===== config.mk =====
export PLATFORM = ihp-sg13g2
export DESIGN_NAME = mem_access_unit
export DESIGN_NICKNAME = d
export VERILOG_FILES = /design/src/rtl/rv32_mem_pkg.sv /design/src/rtl/load_formatter.sv /design/src/rtl/mem_access_unit.sv
export SDC_FILE = /design/constraint.sdc
export NUM_CORES = 1
export LEC_CHECK = 0
export ABC_AREA = 0
export BUFFER_PORTS_ARGS = -buffer_cell sg13g2_buf_2
export CORE_UTILIZATION = 40
export DETAILED_ROUTE_END_ITERATION = 10
export PLACE_DENSITY = 0.67
export RECOVER_POWER = 50
export SYNTH_ARGS = -nofsm -noshare
export SYNTH_HDL_FRONTEND = slang
export SYNTH_SLANG_ARGS = --single-unit
export TNS_END_PERCENT = 50

===== constraint.sdc =====
create_clock -name clk -period 2.01 [get_ports clk]
set_clock_uncertainty 0.2 [all_clocks]
set_input_delay 0 -clock clk [delete_from_list [all_inputs] [get_ports clk]]
set_output_delay 0 -clock clk [all_outputs]
set_load 0.1 [all_outputs]

===== src/rtl/rv32_mem_pkg.sv =====
// Shared definitions for the RV32 MEM-stage load/store path: funct3 access
// encodings, load/store FSM state encoding and the misalignment rule.
package rv32_mem_pkg;

    localparam logic [2:0] F3_LB  = 3'b000;
    localparam logic [2:0] F3_LH  = 3'b001;
    localparam logic [2:0] F3_LW  = 3'b010;
    localparam logic [2:0] F3_LBU = 3'b100;
    localparam logic [2:0] F3_LHU = 3'b101;

    typedef enum logic [1:0] {
        ST_IDLE   = 2'd0,
        ST_ACCESS = 2'd1,
        ST_DONE   = 2'd2
    } state_t;

    // funct3[1:0]: 00 byte, 01 half, anything else is a word access.
    function automatic logic is_misaligned(input logic [2:0] funct3, input logic [1:0] addr);
        logic half_acc;
        logic word_acc;
        half_acc = (funct3[1:0] == 2'b01);
        word_acc = funct3[1];
        return (half_acc && addr[0]) || (word_acc && (addr != 2'b00));
    endfunction

endpackage


===== src/rtl/load_formatter.sv =====
// Combinational load-data formatter: selects the byte/half lane from a memory
// word and sign- or zero-extends it. Undefined funct3 values return the word.
module load_formatter
    import rv32_mem_pkg::*;
(
    input  logic [31:0] rdata_i,
    input  logic [1:0]  addr_i,
    input  logic [2:0]  funct3_i,
    output logic [31:0] result_o
);

    logic [7:0]  byte_lane;
    logic [15:0] half_lane;

    assign byte_lane = rdata_i[{addr_i, 3'b000} +: 8];
    assign half_lane = addr_i[1] ? rdata_i[31:16] : rdata_i[15:0];

    always_comb begin
        case (funct3_i)
            F3_LB:   result_o = {{24{byte_lane[7]}}, byte_lane};
            F3_LH:   result_o = {{16{half_lane[15]}}, half_lane};
            F3_LBU:  result_o = {24'h000000, byte_lane};
            F3_LHU:  result_o = {16'h0000, half_lane};
            default: result_o = rdata_i;
        endcase
    end

endmodule


===== src/rtl/mem_access_unit.sv =====
// MEM-stage load/store unit: issues one word-aligned memory request per
// instruction and stalls the pipeline until it completes. Optional feature
// macro: MEM_ACCESS_MISALIGN_TRAP_EN (adds misalign_fault output).
module mem_access_unit
    import rv32_mem_pkg::*;
(
    input  logic        clk,
    input  logic        rst,
    input  logic        mem_read_in,
    input  logic        mem_write_in,
    input  logic [2:0]  funct3_in,
    input  logic [31:0] addr_in,
    input  logic [31:0] store_data_in,
    input  logic        mem_ready,
    input  logic [31:0] mem_rdata,
    output logic        mem_rd,
    output logic        mem_wr,
    output logic [31:0] mem_addr,
    output logic [31:0] mem_wdata,
    output logic [3:0]  mem_byteen,
    output logic [31:0] load_data_out,
`ifdef MEM_ACCESS_MISALIGN_TRAP_EN
    output logic        misalign_fault,
`endif
    output logic [1:0]  dbg_state,
    output logic        busywait
);

    // Handshake: mem_rd/mem_wr act as request-valid and stay asserted with
    // address/data/byteen stable until the memory answers with mem_ready=1;
    // the request is retired on the edge where both are high.
    state_t      state_q, state_d;
    logic        mem_rd_q, mem_rd_d;
    logic        mem_wr_q, mem_wr_d;
    logic [31:0] addr_q, addr_d;
    logic [31:0] wdata_q, wdata_d;
    logic [3:0]  byteen_q, byteen_d;
    logic [31:0] load_q, load_d;
    logic [31:0] fmt_data;
    logic        req;
    logic        misalign;

    assign req = mem_read_in | mem_write_in;

`ifdef MEM_ACCESS_MISALIGN_TRAP_EN
    logic fault_q, fault_d;
    assign misalign       = is_misaligned(funct3_in, addr_in[1:0]);
    assign misalign_fault = fault_q;
`else
    assign misalign = 1'b0;
`endif

    load_formatter u_fmt (
        .rdata_i  (mem_rdata),
        .addr_i   (addr_in[1:0]),
        .funct3_i (funct3_in),
        .result_o (fmt_data)
    );

    always_ff @(posedge clk or posedge rst) begin
        if (rst) begin
            state_q  <= ST_IDLE;
            mem_rd_q <= 1'b0;
            mem_wr_q <= 1'b0;
            addr_q   <= 32'h0;
            wdata_q  <= 32'h0;
            byteen_q <= 4'h0;
            load_q   <= 32'h0;
`ifdef MEM_ACCESS_MISALIGN_TRAP_EN
            fault_q  <= 1'b0;
`endif
        end else begin
            state_q  <= state_d;
            mem_rd_q <= mem_rd_d;
            mem_wr_q <= mem_wr_d;
            addr_q   <= addr_d;
            wdata_q  <= wdata_d;
            byteen_q <= byteen_d;
            load_q   <= load_d;
`ifdef MEM_ACCESS_MISALIGN_TRAP_EN
            fault_q  <= fault_d;
`endif
        end
    end

    always_comb begin
        state_d = state_q;
        case (state_q)
            ST_IDLE:   if (req) state_d = misalign ? ST_DONE : ST_ACCESS;
            ST_ACCESS: if (mem_ready) state_d = ST_DONE;
            ST_DONE:   state_d = ST_IDLE;
            default:   state_d = ST_IDLE;
        endcase
    end

    always_comb begin
        busywait = ((state_q == ST_IDLE) && req) || (state_q == ST_ACCESS);
        mem_rd_d = 1'b0;
        mem_wr_d = 1'b0;
        addr_d   = addr_q;
        wdata_d  = wdata_q;
        byteen_d = byteen_q;
        load_d   = load_q;
`ifdef MEM_ACCESS_MISALIGN_TRAP_EN
        fault_d  = (state_q == ST_IDLE) && (state_d == ST_DONE);
`endif
        if ((state_q == ST_IDLE) && (state_d == ST_ACCESS)) begin
            mem_rd_d = mem_read_in & ~mem_write_in;
            mem_wr_d = mem_write_in;
            addr_d   = {addr_in[31:2], 2'b00};
            byteen_d = 4'b1111;
            if (mem_write_in) begin
                case (funct3_in[1:0])
                    2'b00: begin
                        wdata_d  = {4{store_data_in[7:0]}};
                        byteen_d = 4'b0001 << addr_in[1:0];
                    end
                    2'b01: begin
                        wdata_d  = {2{store_data_in[15:0]}};
                        byteen_d = 4'b0011 << {addr_in[1], 1'b0};
                    end
                    default: wdata_d = store_data_in;
                endcase
            end
        end
        if ((state_q == ST_ACCESS) && !mem_ready) begin
            mem_rd_d = mem_rd_q;
            mem_wr_d = mem_wr_q;
        end
        if ((state_q == ST_ACCESS) && mem_ready && mem_rd_q) begin
            load_d = fmt_data;
        end
    end

    assign mem_rd        = mem_rd_q;
    assign mem_wr        = mem_wr_q;
    assign mem_addr      = addr_q;
    assign mem_wdata     = wdata_q;
    assign mem_byteen    = byteen_q;
    assign load_data_out = load_q;
    assign dbg_state     = state_q;

endmodule


==> out/qor.yml, run 1 <==
metal2Wirelength_mm: 13.6
nets: 983
rsz0062_at_grt: "no"
synth.avg_cell_area_um2: 18.9
final.period_utilization_pct: 95.2
setup_ws_ps: 96.0
antenna_found_initial: 0
clock_latency_ps: 290
ys_ff_latch: 102
grt_pass1_wl_mm: 37.4
cts_tree: "built"
syn-cell-area_mm2: 0.00899
postPlaceCellArea_mm2: 0.0109
slew_headroom_pct: 81.7
rows: 39
die_area_mm2: 0.0342
cp_common_cell: "dlygate4sd3_1"
synth_cell_types: 29
highest_layer: "Metal4"
pwr-share-clk_pct: 15.7
power_density_mw_per_mm2: 823
swShare_pct: 43.3
synth.yosys.seq_area_share_pct: 55.6
cts_buffers: 17
place_ws_ps: 529
tightestPinTransition_ps: 459
wl_metal3_mm: 10.6
timing.setup.tns_ps: 0
end_kind: "flop"
via_per_inst: 5.67
clkSinkCount: 102
num_io_pins: 209
routabilityCongestion: 0.570
required_ps: 1990
power_frac_seq_pct: 37.6
outcome: "complete, but fails checks"
drc: 0
dieWidth_um: 185
antennaDiodeCount: 0
slowest_delay_ps: 410
vias: 5030
min_path_type: "input port to flop"
dr_wl_metal4_um: 872
overflow: 0
fin_cells: 887
htree_levels: 4
port_buffers: 206
intPower_mw: 6.52
crit_family: "buffers and inverters"
area_growth_pct: 55.5
synth_top_cell_by_area: "dfrbpq_1"
power.net_switching_mw: 4.97
start_util_pct: 40.8
fanout_violations: 1
ir_drop_uv: 8680
drt_iter0_markers: 359
violations: "fanout limit"
clock.fmax_mhz: 522
stdcell_area_mm2: 0.0140
path_class: "input port to flop"
wl_mm: 25.1
final_antenna_net_count: 0
crit_slowest_cell: "dlygate4sd3_1"
die_h_um: 185
hold_viol_final: 0
clock_path_buffers: 2
dp.cells: 709
synth_top_area_share_pct: 55.6
clk_pin_slew_ps: 30
taps: 0
grt_max_degree: 17
core_mm2: 0.0220
cts_root_buf: "buf_8"
setup_viol: 0
cap_violations: 0
grt_pass1_vias: 5217
worstPathMaxFanout: 8
synth_area_leaders: "dfrbpq_1 56%, mux2_1 11%, o21ai_1 3.8%"
drv_slew: 0
cts_setup_buffers: 0
finalPower_mw: 11.5
cp_num_buf_inv: 5
dr.pass1.iters: 4
yosysWarnings: 1
fin_crit_ps: 1910
p_leak_nw: 635
syn_inst: 476
grt_usage_pct: 9.72
cp-start-kind: "input port"
avgRoutedWirePerCell_um: 28.3
place_hpwl_mm: 18.3
crit_path_cell_trace: "dlygate4sd3_1, buf_2, buf_1, nand2b_2, o21ai_1, a22oi_1, dlygate4sd3_1, a22oi_1, dlygate4sd3_1"
layout-drive-gt1-share_pct: 14.9
crit_arrival_ps: 1890
combPwrFrac_pct: 46.7
power by group through the flow:
stage	clock, mW	sequential, mW	combinational, mW
after floorplan	0	7.42	0.949
after global placement	0	4.34	5.08
after detailed placement	0	4.35	5.12
after CTS	1.83	4.34	5.56
after global routing	1.91	4.40	5.57
final	1.81	4.32	5.37
path summary, 6_finish.rpt:
| kind | slack (ps) | end | cells past startpoint | startpoint |
|---|---|---|---|---|
| setup / recovery | 100 | load_data_out[15] | 9 | addr_in[1] |
| hold / removal | 40 | load_data_out[7] | 5 | addr_in[0] |
| setup reg to reg | 140 | load_data_out[9] | 6 | dbg_state[0] |
| hold reg to reg | 80 | mem_wdata[19] | 2 | mem_wdata[19] |
| max in group asynchronous | 650 | load_data_out[14] | 6 | rst |
| min in group asynchronous | 240 | mem_wdata[18] | 3 | rst |
layout by cell type (no fill, tap or decap), types with 2 or more instances in the layout:
master	synthesis	routed
nand3_1	36	36
nor2b_1	23	23
nor2b_2	2	2
inv_1	27	37
dfrbpq_1	102	102
buf_2	14	106
nor2_2	2	2
nor2_1	11	11
nand2b_1	15	14
mux2_1	55	55
buf_16	1	16
dlygate4sd3_1	0	151
buf_1	10	162
or2_1	4	4
nor3_1	8	8
a21oi_1	32	32
o21ai_1	38	38
mux4_1	2	2
nand2_1	42	42
or3_1	7	7
a22oi_1	19	19
a21oi_2	2	2
a221oi_1	7	7
tielo	1	2
layer usage:
layer   up-vias  global-route usage (%)
Metal1     2544                       -
Metal2     2337                    25.2
Metal3      149                    14.4
Metal4        0                   0.381
Metal5        -                       0
synth_stat cells (all sizes together):
library cell and instances:
nand4 1, a221oi 7, dfrbpq 102, and3 1, nand3 36, and2 1
mux4 2, o21ai 38, or2 4, buf 37, nor3 8, tielo 1
a22oi 19, or3 7, nand2 42, nand2b 15, a21oi 34, nor2 13
mux2 55, nor2b 25, inv 28
final cells by class:
class                   count  area (um^2)
multi-input cells         308         3390
inverters                  28          158
clock buffers              17          749
tie cells                   2         14.5
clock inverters            10         54.4
flip-flops and latches    102         5000
repair buffers            420         4620
fillers                  1072         8030
worst register-to-register path, stage delays in order, from the launching register on:
cell and delay [ps]:
dfrbpq_1 210, nor2b_2 150, nand3_1 330, buf_2 200
buf_1 140, a22oi_1 120, dlygate4sd3_1 400
registers in the layout, summed over array words and instances (netlist names):
name and flops:
load_data_out 32, mem_byteen 4, dbg_state 2, mem_rd 1, mem_wdata 32, mem_addr 30
mem_wr 1
metrics by stage:
stage / utilization, % / hold slack, ps
finish: 63.5 / 44.8
global route: 63.5 / 8.34
CTS: 64.1 / 31.4
detailed placement: 49.5 / -8.65
global placement: 49.5 / -10.3
floorplan: - / -113
what timing repair did:
action | CTS | global route
endpoints found under the hold margin | 119 | 3
endpoints found under the setup margin | 0 | 2
resized for setup | 0 | 1
hold buffers | 148 | 3
cells by family after synthesis:
logic type,count (synthesis),synth area share (%)
simple gates,153,14.8
flops,102,55.6
compound gates,98,10.8
buf+inv,65,6.72
other cells,1,0.0807
mux,57,12.0
Power figures use the tool's default switching activity.
==> inputs of run 2 (changes only) <==
--- a/config.mk
+++ b/config.mk
@@ -7,7 +7,9 @@
 export LEC_CHECK = 0
 export ABC_AREA = 0
 export BUFFER_PORTS_ARGS = -buffer_cell sg13g2_buf_2
+export CORE_MARGIN = 25
 export CORE_UTILIZATION = 40
+export CTS_BUF_LIST = sg13g2_buf_16
 export DETAILED_ROUTE_END_ITERATION = 10
 export PLACE_DENSITY = 0.67
 export RECOVER_POWER = 50
==> run 2 against run 1 <==
The run still ends with fanout limit unresolved; worst hold slack got worse by 15 ps; sequential share of layout area up 0.60 points; routed wire length up 7.6%; clock power hardly changed; flip-flop and latch count unchanged; die area increased by 17%; core utilization is 1.1 points lower; maximum frequency decreased by 1.2%.
==> out/qor.yml, run 2 (synthesized netlist as in run 1, its figures left out) <==
port_buffers: 206  # unchanged
start_util_pct: 40.8  # unchanged
hold_viol_final: 0  # unchanged
finalPower_mw: 11.5  # about the same
place_hpwl_mm: 19.6  # was 18.3 mm
cp-start-kind: "flop"  # was input port
power.net_switching_mw: 5.02  # was 4.97 mW
die_h_um: 200  # was 185 um
wl_mm: 27.0  # was 25.1 mm
setup_viol: 0  # unchanged
power_frac_seq_pct: 37.7  # was 37.6%
ir_drop_uv: 14200  # was 8680 uV
routabilityCongestion: 0.583  # was 0.570
p_leak_nw: 642  # was 635 nW
rsz0062_at_grt: "no"  # unchanged
fin_crit_ps: 1940  # was 1910 ps
worstPathMaxFanout: 8  # unchanged
dr_wl_metal4_mm: 1.15  # was 872 um
crit_arrival_ps: 1830  # was 1890 ps
grt_usage_pct: 8.97  # was 9.72%
area_growth_pct: 52.9  # was 55.5%
slowest_delay_ps: 420  # was 410 ps
cts_root_buf: "buf_16"  # was buf_8
crit_slowest_cell: "dlygate4sd3_1"  # unchanged
final_common_cell: "buf_1"  # unchanged
crit_family: "buffers and inverters"  # unchanged
avgRoutedWirePerCell_um: 31.0  # was 28.3 um
wl_metal3_mm: 11.3  # was 10.6 mm
drt_iter0_markers: 311  # was 359
rows: 39  # unchanged
outcome: "complete, but fails checks"  # unchanged
end_kind: "flop"  # unchanged
core_mm2: 0.0220  # unchanged
crit_path_cell_trace: "nor2b_2, and3_1, buf_4, nand3_1, dlygate4sd3_1, nand3_1, dlygate4sd3_1"  # was dlygate4sd3_1, buf_2, buf_1, nand2b_2, o21ai_1, a22oi_1, dlygate4sd3_1, a22oi_1, dlygate4sd3_1
place_ws_ps: 488  # was 529 ps
final_antenna_net_count: 0  # unchanged
intPower_mw: 6.47  # was 6.52 mW
clock.fmax_mhz: 516  # was 522 MHz
required_ps: 1910  # was 1990 ps
final.period_utilization_pct: 96.4  # was 95.2%
power_density_mw_per_mm2: 836  # was 823 mW/mm^2
swShare_pct: 43.7  # was 43.3%
dieWidth_um: 200  # was 185 um
antennaDiodeCount: 0  # unchanged
die_area_mm2: 0.0400  # was 0.0342 mm^2
overflow: 0  # unchanged
grt_max_degree: 17  # unchanged
antenna_found_initial: 0  # unchanged
dr.pass1.iters: 4  # unchanged
drv_slew: 0  # unchanged
cts_tree: "built"  # unchanged
layout-drive-gt1-share_pct: 14.9  # about the same
cts_buffers: 17  # unchanged
via_per_inst: 5.72  # was 5.67
path_class: "flop to flop"  # was input port to flop
num_io_pins: 209  # unchanged
min_path_type: "input port to flop"  # unchanged
fanout_violations: 1  # unchanged
cap_violations: 0  # unchanged
pwr-share-clk_pct: 16.0  # was 15.7%
clkSinkCount: 102  # unchanged
postPlaceCellArea_mm2: 0.0109  # about the same
vias: 4979  # was 5030
setup_ws_ps: 72.9  # was 96.0 ps
taps: 0  # unchanged
drc: 0  # unchanged
combPwrFrac_pct: 46.3  # was 46.7%
nets: 966  # was 983
htree_levels: 4  # unchanged
slew_headroom_pct: 81.3  # was 81.7%
timing.setup.tns_ps: 0  # unchanged
grt_pass1_vias: 5194  # was 5217
final_cell_mix: "159 x buf_1, 137 x dlygate4sd3_1, 105 x buf_2, 102 x dfrbpq_1, 55 x mux2_1"  # was 162 x buf_1, 151 x dlygate4sd3_1, 106 x buf_2, 102 x dfrbpq_1, 55 x mux2_1
stdcell_area_mm2: 0.0137  # was 0.0140 mm^2
metal2Wirelength_mm: 14.5  # was 13.6 mm
clk_pin_slew_ps: 30  # about the same
clock_latency_ps: 220  # was 290 ps
clock_path_buffers: 2  # unchanged
cp_num_buf_inv: 3  # was 5
violations: "fanout limit"  # unchanged
tightestPinTransition_ps: 470  # was 459 ps
grt_pass1_wl_mm: 39.5  # was 37.4 mm
[run 2: changes by cell type in the layout (fill, tap and decap cells not counted)]
cell           before  now
nor2_2              2    1
buf_1             162  159
buf_2             106  105
dlygate4sd3_1     151  137
buf_8               1    0
nand2b_1           14   15
buf_16             16   17
buf_4               1    2
nand2b_2            1    0
nor2_1             11   12
[run 2: path summary, 6_finish.rpt]
kind	start	endpoint	slack, ps	cells past startpoint
worst min-delay path	funct3_in[2]	load_data_out[15]	30	4
min in group asynchronous	rst	mem_addr[12]	300	3
worst max-delay path	dbg_state[0]	load_data_out[27]	70	7
worst min register to register	mem_wdata[18]	mem_wdata[18]	80	2
worst max register to register	dbg_state[0]	load_data_out[27]	70	7
max in group asynchronous	rst	mem_wdata[8]	610	6
[run 2: routing by layer]
layer | track usage, % | share of wire (%) | vias up
Metal1 | - | - | 2501
Metal3 | 13.6 | 42 | 147
Metal5 | 0 | 0 | -
Metal4 | 0.493 | 4.3 | 0
Metal2 | 22.9 | 54 | 2331
[run 2: repair_timing]
item / CTS / global route
gates resized for setup: 0 / 2
setup endpoints to repair: 0 / 5
hold buffers: 137 / 0
hold endpoints to repair: 104 / 0
setup buffers: 0 / 1
[run 2: worst min-delay path, stage by stage]
cell,delay [ps]
buf_2,70
nor3_1,40
a21oi_2,190
a22oi_1,100
[run 2: power groups by stage]
stage / logic (mW) / clock network (mW) / registers, mW
final: 5.32 / 1.84 / 4.33
after global routing: 5.53 / 1.94 / 4.40
after CTS: 5.52 / 1.87 / 4.34
after detailed placement: 5.17 / 0 / 4.34
after global placement: 5.13 / 0 / 4.32
after floorplan: 0.949 / 0 / 7.42
[run 2: per-stage QoR]
| step | cells | util [%] | hold WS (ps) |
|---|---|---|---|
| final | 870 | 62.5 | 29.8 |
| after global routing | 870 | 62.5 | 52.3 |
| after CTS | 869 | 63.3 | 2.57 |
| after detailed placement | 705 | 49.4 | -9.87 |
| after global placement | 705 | 49.4 | -9.79 |
| after floorplan | 477 | - | -113 |
[run 2: layout make-up]
type,count,area [um^2]
fill,1083,8260
sequential,102,5000
timing repair buffer,403,4370
multi-input combinational,308,3380
clock buffer,17,771
inverter,28,158
clock inverter,10,54.4
tie,2,14.5
==> inputs of run 3 (changes only) <==
--- a/config.mk
+++ b/config.mk
@@ -8,10 +8,10 @@
 export ABC_AREA = 0
 export BUFFER_PORTS_ARGS = -buffer_cell sg13g2_buf_2
 export CORE_MARGIN = 25
-export CORE_UTILIZATION = 40
+export CORE_UTILIZATION = 45
 export CTS_BUF_LIST = sg13g2_buf_16
 export DETAILED_ROUTE_END_ITERATION = 10
-export PLACE_DENSITY = 0.67
+export PLACE_DENSITY = 0.74
 export RECOVER_POWER = 50
 export SYNTH_ARGS = -nofsm -noshare
 export SYNTH_HDL_FRONTEND = slang
==> run 3 against run 2 <==
The flow still finishes with violations (fanout limit); non-clock buffer count shrank 3; die area fell by 8.4%; setup slack improved by 40 ps; via count grew 1.1%; flip-flop and latch count unchanged; combinational power shrank 0.8%.
==> out/qor.yml, run 3 (synthesized netlist as in run 1, its figures left out) <==
metal2_usage_pct: 26.1  # was 22.9%
r2r_slack_ps: 170  # was 70 ps
crit_slowest_cell: "dlygate4sd3_1"  # unchanged
fin_cells: 867  # was 870
avgRoutedWirePerCell_um: 31.1  # was 31.0 um
min_path_cells: 4  # unchanged
grt_pass1_wl_mm: 39.7  # was 39.5 mm
finalPower_mw: 11.5  # about the same
ir_drop_uv: 10600  # was 14200 uV
via_per_inst: 5.80  # was 5.72
dieWidth_um: 191  # was 200 um
layout-drive-gt1-share_pct: 14.9  # about the same
power_frac_seq_pct: 37.8  # was 37.7%
final_cell_mix: "164 x buf_1, 130 x dlygate4sd3_1, 104 x buf_2, 102 x dfrbpq_1, 55 x mux2_1"  # was 159 x buf_1, 137 x dlygate4sd3_1, 105 x buf_2, 102 x dfrbpq_1, 55 x mux2_1
port_buffers: 206  # unchanged
outcome: "complete, but fails checks"  # unchanged
routabilityCongestion: 0.573  # was 0.583
combPwrFrac_pct: 46.1  # was 46.3%
cp_common_cell: "buf_1"
holdPathEnd: "mem_wdata[15]"  # was load_data_out[15]
clkSinkCount: 102  # unchanged
grt_pass1_vias: 5149  # was 5194
dp.cells: 708  # was 705
metal4_usage_pct: 0.575  # was 0.493%
final.period_utilization_pct: 94.4  # was 96.4%
nets: 963  # was 966
setup_ws_ps: 113  # was 72.9 ps
r2r-end: "load_data_out[23]"  # was load_data_out[27]
die_h_um: 191  # was 200 um
min_path_type: "input port to flop"  # unchanged
place_ws_ps: 533  # was 488 ps
drt_iter0_markers: 460  # was 311
clock.fmax_mhz: 527  # was 516 MHz
end_kind: "flop"  # unchanged
worstHoldStart: "funct3_in[0]"  # was funct3_in[2]
power.net_switching_mw: 5.01  # was 5.02 mW
vias: 5032  # was 4979
worstPathMaxFanout: 7  # was 8
num_io_pins: 209  # unchanged
rsz0062_at_grt: "no"  # unchanged
clock_path_buffers: 2  # unchanged
antenna_found_initial: 0  # unchanged
reg2reg_depth: 6  # was 7
rows: 37  # was 39
crit_path_cell_trace: "dlygate4sd3_1, buf_2, buf_1, buf_1, buf_1, nand2b_1, o21ai_1, a22oi_1, a22oi_1, dlygate4sd3_1"  # was nor2b_2, and3_1, buf_4, nand3_1, dlygate4sd3_1, nand3_1, dlygate4sd3_1
p_leak_nw: 502  # was 642 nW
area_growth_pct: 51.9  # was 52.9%
cap_violations: 0  # unchanged
timing.setup.tns_ps: 0  # unchanged
htree_levels: 4  # unchanged
required_ps: 1910  # about the same
slowest_delay_ps: 410  # was 420 ps
slew_headroom_pct: 81.9  # was 81.3%
taps: 0  # unchanged
wl_mm: 26.9  # was 27.0 mm
hold_viol_final: 0  # unchanged
crit_arrival_ps: 1800  # was 1830 ps
clk_pin_slew_ps: 30  # about the same
swShare_pct: 43.8  # was 43.7%
start_util_pct: 45.7  # was 40.8%
dr.pass1.iters: 4  # unchanged
power_density_mw_per_mm2: 838  # was 836 mW/mm^2
fin_crit_ps: 1900  # was 1940 ps
top_usage_layer: "Metal2"  # unchanged
gr-usage-metal3_pct: 13.9  # was 13.6%
cts_tree: "built"  # unchanged
intPower_mw: 6.44  # was 6.47 mW
cp-start-kind: "input port"  # was flop
die_area_mm2: 0.0366  # was 0.0400 mm^2
final_common_cell: "buf_1"  # unchanged
tightestPinTransition_ps: 455  # was 470 ps
drc: 0  # unchanged
final_antenna_net_count: 0  # unchanged
path_class: "input port to flop"  # was flop to flop
clock_latency_ps: 210  # was 220 ps
overflow: 0  # unchanged
drv_slew: 0  # unchanged
cts_root_buf: "buf_16"  # unchanged
cts_buffers: 17  # unchanged
grt_usage_pct: 9.79  # was 8.97%
pwr-share-clk_pct: 16.1  # was 16.0%
violations: "fanout limit"  # unchanged
antennaDiodeCount: 0  # unchanged
setup_viol: 0  # unchanged
grt_max_degree: 17  # unchanged
timing.rr.start: "dbg_state[0]"  # unchanged
fanout_violations: 1  # unchanged
place_hpwl_mm: 19.0  # was 19.6 mm
core_mm2: 0.0197  # was 0.0220 mm^2
-- run 3: cell count changes in the layout (fill, tap and decap cells not counted) --
cell	before	now
buf_1	159	164
buf_2	105	104
dlygate4sd3_1	137	130
nor2_1	12	11
nor2_2	1	2
nor2b_1	23	24
nor2b_2	2	1
-- run 3: layer usage --
metal,up-vias,wire [um]
Metal4,3,1480
Metal2,2336,14600
Metal3,190,10900
Metal1,2503,-
Metal5,-,7
-- run 3: worst max-delay path: cells and delay by family --
family          cells  cell delay, ps
buf+inv             6            1370
compound gates      3             320
simple gates        1             110
-- run 3: final cells by class --
class	instances	area [um^2]
Clock inverter	10	54.4
Timing Repair Buffer	400	4290
Clock buffer	17	771
Sequential cell	102	5000
Inverter	28	158
Fill cell	904	6010
Tie cell	2	14.5
Multi-Input combinational cell	308	3380
-- run 3: worst max path at each step --
stage	from	end	slack, ps	cells after the start
floorplan	dbg_state[0]	load_data_out[16]	450	7
global placement	dbg_state[0]	load_data_out[8]	590	5
detailed placement	dbg_state[0]	load_data_out[11]	530	5
CTS	dbg_state[0]	load_data_out[14]	160	6
global route	addr_in[1]	load_data_out[13]	60	10
finish	addr_in[1]	load_data_out[13]	110	10
-- run 3: through the flow --
stage	cell area, um^2	util [%]	hold WS, ps
5_1_grt	13700	69.4	34.8
6_report	13700	69.4	19.0
3_3_place_gp	10900	55.3	-10.1
4_1_cts	13800	70.3	4.51
3_5_place_dp	10900	55.3	-7.67
2_1_floorplan	9000	-	-113
-- run 3: timing repair --
item / 4_1_cts / 5_1_grt
endpoints found under the setup margin: 0 / 3
setup buffers: 0 / 2
gates resized for setup: 0 / 0
hold endpoints to repair: 104 / 0
hold buffers: 130 / 0
-- run 3: power by group through the flow --
stage / Clock [mW] / Sequential (mW) / Combinational (mW)
after floorplan: 0 / 7.42 / 0.949
after global placement: 0 / 4.32 / 5.10
after detailed placement: 0 / 4.34 / 5.15
after CTS: 1.87 / 4.34 / 5.47
after global routing: 1.94 / 4.40 / 5.48
final: 1.84 / 4.33 / 5.28
